[src/rtl/buffer_r.sv]
// buffer_r: receive-side UART FIFO. The receiver shift logic pushes bytes in
// and the CPU drains them through a 2-bit register address.
// Register map: 0 data (pop), 1 status, 2 fill count, 3 clear overflow.
// Status byte: bit0 rrxrdy, bit1 rFULL, bit2 rOVF, bit3 headFE.
// Optional build macro RX_FRAME_ERR_EN: stores the framing-error flag with each
// entry and reports the flag of the head entry in status bit 3.
module buffer_r #(
    parameter int BITWIDTH = 8,
    parameter int DEPTH    = 4,
    parameter int ADDR_W   = 2
) (
    input  logic                rClk,
    input  logic                rRst,
    input  logic                rWR,
    input  logic [BITWIDTH-1:0] rdataIn,
    input  logic                rFE,
    input  logic                rRD,
    input  logic [1:0]          rpaddr,
    output logic [BITWIDTH-1:0] rdataOut,
    output logic                rEMPTY,
    output logic                rFULL,
    output logic                rrxrdy,
    output logic                rOVF
);

`ifdef RX_FRAME_ERR_EN
    localparam int ENTRY_W = BITWIDTH + 1;
`else
    localparam int ENTRY_W = BITWIDTH;
`endif

    localparam logic [ADDR_W:0] FULL_COUNT = (ADDR_W + 1)'(DEPTH);

    logic [ENTRY_W-1:0]  r_mem [DEPTH];
    logic [ADDR_W-1:0]   r_wptr;
    logic [ADDR_W-1:0]   r_rptr;
    logic [ADDR_W:0]     r_count;
    logic [BITWIDTH-1:0] r_dout;
    logic                r_ovf;

    logic                w_empty;
    logic                w_full;
    logic                w_pop;
    logic                w_push;
    logic                w_ovf_set;
    logic                w_ovf_clr;
    logic                w_head_fe;
    logic [ENTRY_W-1:0]  w_head;
    logic [ENTRY_W-1:0]  w_entry_in;
    logic [BITWIDTH-1:0] w_rd_data;

    assign w_empty = (r_count == '0);
    assign w_full  = (r_count == FULL_COUNT);
    assign w_head  = r_mem[r_rptr];

    // A pop frees a slot in the same cycle, so a full FIFO still accepts a push
    // when the CPU drains it at the same time.
    assign w_pop     = rRD && (rpaddr == 2'd0) && !w_empty;
    assign w_push    = rWR && (!w_full || w_pop);
    assign w_ovf_set = rWR && w_full && !w_pop;
    assign w_ovf_clr = rRD && (rpaddr == 2'd3);

`ifdef RX_FRAME_ERR_EN
    assign w_entry_in = {rFE, rdataIn};
    assign w_head_fe  = !w_empty && w_head[BITWIDTH];
`else
    logic w_unused_fe;
    assign w_entry_in  = rdataIn;
    assign w_head_fe   = 1'b0;
    assign w_unused_fe = rFE;
`endif

    // CPU read mux; an empty data read returns 0 (no write-through bypass)
    always_comb begin
        w_rd_data = '0;
        case (rpaddr)
            2'd0: w_rd_data = w_empty ? '0 : w_head[BITWIDTH-1:0];
            2'd1: w_rd_data = BITWIDTH'({w_head_fe, r_ovf, w_full, !w_empty});
            2'd2: w_rd_data = BITWIDTH'(r_count);
            default: w_rd_data = '0;
        endcase
    end

    // Storage array, no reset: contents are don't-care after reset
    always_ff @(posedge rClk) begin
        if (!rRst && w_push) begin
            r_mem[r_wptr] <= w_entry_in;
        end
    end

    // Pointers and fill count
    always_ff @(posedge rClk) begin
        if (rRst) begin
            r_wptr  <= '0;
            r_rptr  <= '0;
            r_count <= '0;
        end else begin
            if (w_push) begin
                r_wptr <= r_wptr + 1'b1;
            end
            if (w_pop) begin
                r_rptr <= r_rptr + 1'b1;
            end
            case ({w_push, w_pop})
                2'b10:   r_count <= r_count + 1'b1;
                2'b01:   r_count <= r_count - 1'b1;
                default: r_count <= r_count;
            endcase
        end
    end

    // Registered CPU read data, held while no read strobe
    always_ff @(posedge rClk) begin
        if (rRst) begin
            r_dout <= '0;
        end else if (rRD) begin
            r_dout <= w_rd_data;
        end
    end

    // Sticky overflow; a same-cycle overflow beats the clear request
    always_ff @(posedge rClk) begin
        if (rRst) begin
            r_ovf <= 1'b0;
        end else if (w_ovf_set) begin
            r_ovf <= 1'b1;
        end else if (w_ovf_clr) begin
            r_ovf <= 1'b0;
        end
    end

    assign rdataOut = r_dout;
    assign rEMPTY   = w_empty;
    assign rFULL    = w_full;
    assign rrxrdy   = !w_empty;
    assign rOVF     = r_ovf;

endmodule

[config.mk]
export PLATFORM = ihp-sg13g2
export DESIGN_NAME = buffer_r
export DESIGN_NICKNAME = d
export VERILOG_FILES = /design/src/rtl/buffer_r.sv
export SDC_FILE = /design/constraint.sdc
export NUM_CORES = 1
export LEC_CHECK = 0
export BUFFER_PORTS_ARGS = -buffer_cell sg13g2_buf_4
export CAP_MARGIN = 40
export CORE_MARGIN = 24
export CORE_UTILIZATION = 35
export CTS_BUF_LIST = sg13g2_buf_8
export DETAILED_ROUTE_END_ITERATION = 10
export GPL_ROUTABILITY_DRIVEN = 0
export MAX_ROUTING_LAYER = Metal4
export PLACE_DENSITY = 0.51
export SYNTH_ARGS = -nofsm -noshare
export SYNTH_HDL_FRONTEND = slang
export SYNTH_SLANG_ARGS = --single-unit
[constraint.sdc]
create_clock -name rClk -period 1.75 [get_ports rClk]
set_input_delay 0.0875 -clock rClk [delete_from_list [all_inputs] [get_ports rClk]]
set_output_delay 0.0875 -clock rClk [all_outputs]
set_load 0.005 [all_outputs]
==> results.tsv, run 1 <==
stage	metric	value	unit
floorplan	rows	28	
clock_network	cts_tree	built	
placement	dp_slack	0.1884	ns
clock_network	holdBufCountCts	0	
grt	grt_pass1_vias	1702	
clock_network	cts_buffers	9	
detailed_routing	via_per_inst	5.543	
finish	syn_to_final_growth	21.16	%
critical_path	worstSetupPathType	reg2reg	
power_and_ir_drop	pwr-share-clk	0.237	
timing	setup_violations	0	
detailed_routing	dr.pass1.iters	4	
power_and_ir_drop	power.total	2.889	mW
placement	io_buffers	25	
grt	overflow	0	
logic_synthesis	synth_top_cell_area_share	0.5807	
timing	tns	0	ns
power_and_ir_drop	internal-power	2.416	mW
worst_hold_path	hold_path.class	in2reg	
worst_hold_path	holdPathStages	2	
clock_network	clock_path_buffers	2	
finish	antenna_cells	0	
logic_synthesis	synthCells	178	
timing	fin_crit	1.534	ns
clock_network	cts_resized	0	
power_and_ir_drop	p_comb_frac	0.101	
timing	slew_headroom	0.6667	
floorplan	die-area	24900	um2
logic_synthesis	ys_seq_elements	50	
detailed_routing	routed_wl	6924	um
timing	drv_fanout	0	
floorplan	fp.dieH	157.8	um
logic_synthesis	synth_largest_area_cell	dfrbpq_1	
clock_network	postCtsSetupBuffers	0	
detailed_routing	via_count	1469	
timing	fin_hold_ws	0.05993	ns
flow_run	cap_violations	0	
floorplan	ios	27	
floorplan	fp.coreArea	11580	um2
placement	hpwl	5041	um
power_and_ir_drop	p_switching	472.9	uW
logic_synthesis	yosysMostFrequentCell	dfrbpq_1	
power_and_ir_drop	power-per-cell-area	565.2	nW/um2
logic_synthesis	syn-cell-area	4218	um2
timing	skew	0.002787	ns
logic_synthesis	netlist_top_cells_count	dfrbpq_1 (50), mux2_1 (33), nor2_1 (15), mux4_1 (8)	
power_and_ir_drop	irDropWorstVdd	3.236	mV
critical_path	cp_data_arrival_time	1.59	ns
timing	worstMarginPinSlew	0.8356	ns
power_and_ir_drop	switching_share	0.1637	
critical_path	r2r_cells	5	
logic_synthesis	yosysWarnings	1	
logic_synthesis	ys_seq_area_frac	0.5807	
logic_synthesis	synthTopCellsByArea	dfrbpq_1 (58%), mux2_1 (14%), mux4_1 (7.2%)	
grt	grtUsageTotal	0.05827	
floorplan	tap_cells	0	
run_status	status	finished, final reports clean	
timing	rsz0062_at_grt	no	
logic_synthesis	synth_cell_types	31	
critical_path	cp-end-kind	register	
logic_synthesis	ys.flop_type	dfrbpq_1	
grt	grt_first_pass_wirelength	11170	um
finish	fillers	668	
grt	antenna_found_initial	0	
floorplan	die_w	157.8	um
detailed_routing	first_iter_violations	104	
detailed_routing	wl_per_cell	26.13	um
timing	fin_ws	0.2164	ns
timing	fmax	652.1	MHz
critical_path	crit_path_max_fanout	8	
floorplan	start_util	0.3642	
power_and_ir_drop	p_leak	434.2	nW
clock_network	clkSinkCount	50	
clock_network	cts_root_buf	buf_8	
clock_network	clkTransAtPathRegs	0.03	ns
clock_network	clkLatencyLatePin	0.17	ns
timing	finalCritPeriodShare	0.8763	
timing	hold_viol	0	
finish	layout-drive-gt1-share	0.1547	
critical_path	start_kind	register	
timing	slew_viol_final	0	
logic_synthesis	synth.avg_cell_area	23.70	um2
finish	finalNetCount	276	
clock_network	cts_htree_levels	3	
critical_path	cp.required	1.80	ns
detailed_routing	drc	0	
power_and_ir_drop	p_seq_frac	0.663	
grt	grt_max_degree	9	
detailed_routing	antenna_left	0	
sequential cells by signal, summed over array words and instances, names as in the netlist, named ones only:
| name | cells |
|---|---|
| rdataOut | 8 |
| r_wptr | 2 |
| r_rptr | 2 |
| r_mem | 32 |
| rOVF | 1 |
| r_count | 3 |
worst max-delay path, cell delays in order, from the launching register on:
cell and delay, ns:
dfrbpq_1 0.23, nand2b_1 0.11, nor2_2 0.06, nand2_2 0.05, nand4_1 0.69, mux2_1 0.27
cells by family (layout without fill, tap and decap cells):
kind of cell           count (synthesis)  in the layout  synth area share
multiplexers                          41             41            0.2142
other                                  1             50          0.001721
flip-flops                            50             50            0.5807
AND/OR/NAND/NOR                       46             46           0.09936
AO/OA/AOI/OAI                         20             20           0.05070
buffers and inverters                 16             54           0.03957
XOR/XNOR                               4              4           0.01376
cell usage in the layout (no fill, tap or decap), types with 2 or more instances in the layout:
cell type	instances
dfrbpq_1	50
tiehi	50
mux2_1	33
buf_4	25
nor2_1	15
inv_1	12
buf_8	9
mux4_1	8
nand2_1	6
a22oi_1	6
buf_1	6
a21oi_1	5
o21ai_1	5
nor2b_1	4
a221oi_1	4
nand3_1	4
nand4_1	3
nand2b_1	2
nor2_2	2
xnor2_1	2
or2_1	2
xor2_1	2
nor3_1	2
layout make-up:
type	instances	area (um2)	area share
Sequential cell	50	2449	0.4792
Multi-Input combinational cell	111	1595	0.3120
Timing Repair Buffer	32	415.5	0.08129
Tie cell	50	362.9	0.07100
Clock buffer	9	212.3	0.04153
Inverter	7	43.55	0.008520
Clock inverter	6	32.66	0.006390
routing by layer:
layer	routed length, um	GRT usage
Metal5	0	-
Metal4	19	0
Metal3	3436	0.07473
Metal2	3467	0.09520
final timing paths:
| check | startpoint | to | slack [ns] |
|---|---|---|---|
| min | rRst | rOVF | 0.06 |
| max reg2reg | r_count[2] | r_mem[2][3] | 0.22 |
| max | r_count[2] | r_mem[2][3] | 0.22 |
| min reg2reg | rdataOut[2] | rdataOut[2] | 0.31 |
power by group through the flow:
stage	combinational [mW]	clock (mW)	sequential, mW
after floorplan	0.223	0	1.90
after global placement	0.287	0	1.93
after detailed placement	0.292	0	1.93
after CTS	0.296	0.710	1.92
after global routing	0.329	0.760	1.93
final	0.291	0.684	1.91
stage by stage:
step,cells,area [um2],util
after detailed placement,250,4866,0.4201
after global routing,265,5111,0.4413
after floorplan,227,4574,-
final,265,5111,0.4413
after CTS,265,5111,0.4413
after global placement,250,4866,0.4201
Note: power is estimated with default switching activity, not from simulation.
==> run 2, diff against run 1 <==
Settings changed: SLEW_MARGIN from default to 20.
Clock period 1.75 ns to 1.6 ns, I/O delays scaled along.
==> results.tsv, run 2 (synthesized netlist as in run 1, its figures left out) <==
stage	metric	value	unit	change
clock_network	cts_root_buf	buf_8		unchanged
critical_path	crit_path_max_fanout	8		unchanged
power_and_ir_drop	irDropWorstVdd	3.043	mV	was 3.236 mV
power_and_ir_drop	internal-power	2.647	mW	was 2.416 mW
timing	drv_fanout	0		unchanged
grt	grt_pass1_vias	1670		was 1702
clock_network	clock_path_buffers	2		unchanged
finish	syn_to_final_growth	23.70	%	was 21.16%
floorplan	die-area	24900	um2	unchanged
run_status	status	finished, final reports clean		unchanged
clock_network	clkLatencyLatePin	0.17	ns	about the same
flow_run	cap_violations	0		unchanged
timing	finalCritPeriodShare	0.9054		was 0.8763
detailed_routing	metal4_length	60	um	was 19 um
detailed_routing	first_iter_violations	67		was 104
timing	slew_headroom	0.6837		was 0.6667
clock_network	clkTransAtPathRegs	0.03	ns	about the same
finish	largest_register_ffs	32		unchanged
critical_path	worstSetupPathType	reg2reg		unchanged
grt	grt_first_pass_wirelength	10620	um	was 11170 um
power_and_ir_drop	p_switching	509.2	uW	was 472.9 uW
detailed_routing	top_layer	Metal4		unchanged
floorplan	fp.coreArea	11580	um2	unchanged
finish	antenna_cells	0		unchanged
timing	worstMarginPinSlew	0.7932	ns	was 0.8356 ns
power_and_ir_drop	p_seq_frac	0.662		was 0.663
power_and_ir_drop	power.total	3.156	mW	was 2.889 mW
grt	antenna_found_initial	0		unchanged
timing	hold_viol	0		unchanged
grt	overflow	0		unchanged
clock_network	cts_tree	built		unchanged
finish	layout-drive-gt1-share	0.1630		was 0.1547
detailed_routing	metal2Wirelength	3335	um	was 3467 um
clock_network	cts_htree_levels	3		unchanged
detailed_routing	wl_per_cell	24.60	um	was 26.13 um
floorplan	rows	28		unchanged
finish	layout.cells.most_common_list	dfrbpq_1 (50), tiehi (50), mux2_1 (33)		unchanged
clock_network	holdBufCountCts	0		unchanged
critical_path	cp-end-kind	register		unchanged
placement	io_buffers	25		unchanged
detailed_routing	antenna_left	0		unchanged
timing	skew	0.003026	ns	was 0.002787 ns
finish	fillers	693		was 668
placement	hpwl	5004	um	was 5041 um
clock_network	clkSinkCount	50		unchanged
finish	regArea	2449	um2	unchanged
detailed_routing	drc	0		unchanged
critical_path	r2r_setup_slack	0.15	ns	was 0.22 ns
worst_hold_path	hold_path.class	in2reg		unchanged
floorplan	ios	27		unchanged
critical_path	cp.required	1.65	ns	was 1.80 ns
timing	tns	0	ns	unchanged
timing	fin_crit	1.449	ns	was 1.534 ns
detailed_routing	via_per_inst	5.518		was 5.543
power_and_ir_drop	pwr-share-clk	0.235		was 0.237
timing	setup_violations	0		unchanged
timing	rsz0062_at_grt	no		unchanged
detailed_routing	dr.pass1.iters	4		unchanged
grt	grt_max_degree	9		unchanged
power_and_ir_drop	switching_share	0.1613		was 0.1637
finish	multi_input_area	1595	um2	unchanged
floorplan	start_util	0.3642		unchanged
grt	grtUsageTotal	0.05596		was 0.05827
detailed_routing	routed_wl	6789	um	was 6924 um
finish	regMostFlops	r_mem		unchanged
timing	slew_viol_final	0		unchanged
floorplan	fp.dieH	157.8	um	unchanged
timing	fmax	690.3	MHz	was 652.1 MHz
critical_path	cp_data_arrival_time	1.50	ns	was 1.59 ns
detailed_routing	metal3WireLength	3393	um	was 3436 um
floorplan	die_w	157.8	um	unchanged
power_and_ir_drop	power-per-cell-area	604.8	nW/um2	was 565.2 nW/um2
critical_path	start_kind	register		unchanged
clock_network	cts_buffers	9		unchanged
finish	finalNetCount	287		was 276
detailed_routing	via_count	1523		was 1469
power_and_ir_drop	p_leak	424.0	nW	was 434.2 nW
power_and_ir_drop	p_comb_frac	0.103		was 0.101
floorplan	tap_cells	0		unchanged
-- run 2: through the flow --
| stage | area [um2] | instances | hold slack [ns] | setup WS, ns | util |
|---|---|---|---|---|---|
| finish | 5218 | 276 | 0.05499 | 0.1514 | 0.4505 |
| global route | 5218 | 276 | 0.04521 | 0.0002975 | 0.4505 |
| CTS | 5164 | 272 | 0.04549 | 0.08522 | 0.4458 |
| detailed placement | 4919 | 257 | 0.2402 | 0.06865 | 0.4247 |
| global placement | 4919 | 257 | 0.2420 | 0.05276 | 0.4247 |
| floorplan | 4574 | 227 | 0.1892 | 0.5281 | - |
-- run 2: layer usage --
metal,vias to the layer above,GRT usage
Metal4,0,0
Metal1,837,-
Metal5,-,-
Metal2,674,0.09334
Metal3,12,0.07028
-- run 2: area by class of cell --
cell class | count | share of cell area
clock buffer | 9 | 0.04068
clock inverter | 6 | 0.006259
inverter | 7 | 0.008345
multi-input combinational | 111 | 0.3056
sequential | 50 | 0.4694
tie | 50 | 0.06954
timing repair buffer | 43 | 0.1001
-- run 2: worst paths after layout --
check,from,end,cells past startpoint
worst max-delay path,r_count[0],r_mem[2][3],6
worst min-delay path,rRst,r_count[1],2
worst max register to register,r_count[0],r_mem[2][3],6
worst min register to register,rdataOut[0],rdataOut[0],2
-- run 2: what timing repair did --
| action | CTS | global route |
|---|---|---|
| setup endpoints to repair | 0 | 3 |
| hold endpoints to repair | 0 | 0 |
| resized for setup | 0 | 0 |
| setup buffers | 0 | 4 |
-- run 2: worst max-delay path, stage by stage, from the launching register on --
cell and delay, ns:
dfrbpq_1 0.19, nand2b_1 0.09, nor2_2 0.05, nand2_2 0.04, buf_1 0.08, nand4_1 0.62, mux2_1 0.26
-- run 2: power by group through the flow --
stage          logic [mW]  registers [mW]  clock network [mW]
2_1_floorplan       0.243            2.08                   0
3_3_place_gp        0.319            2.11                   0
3_5_place_dp        0.322            2.11                   0
4_1_cts             0.326            2.10               0.766
5_1_grt             0.362            2.12               0.815
6_report            0.324            2.09               0.742
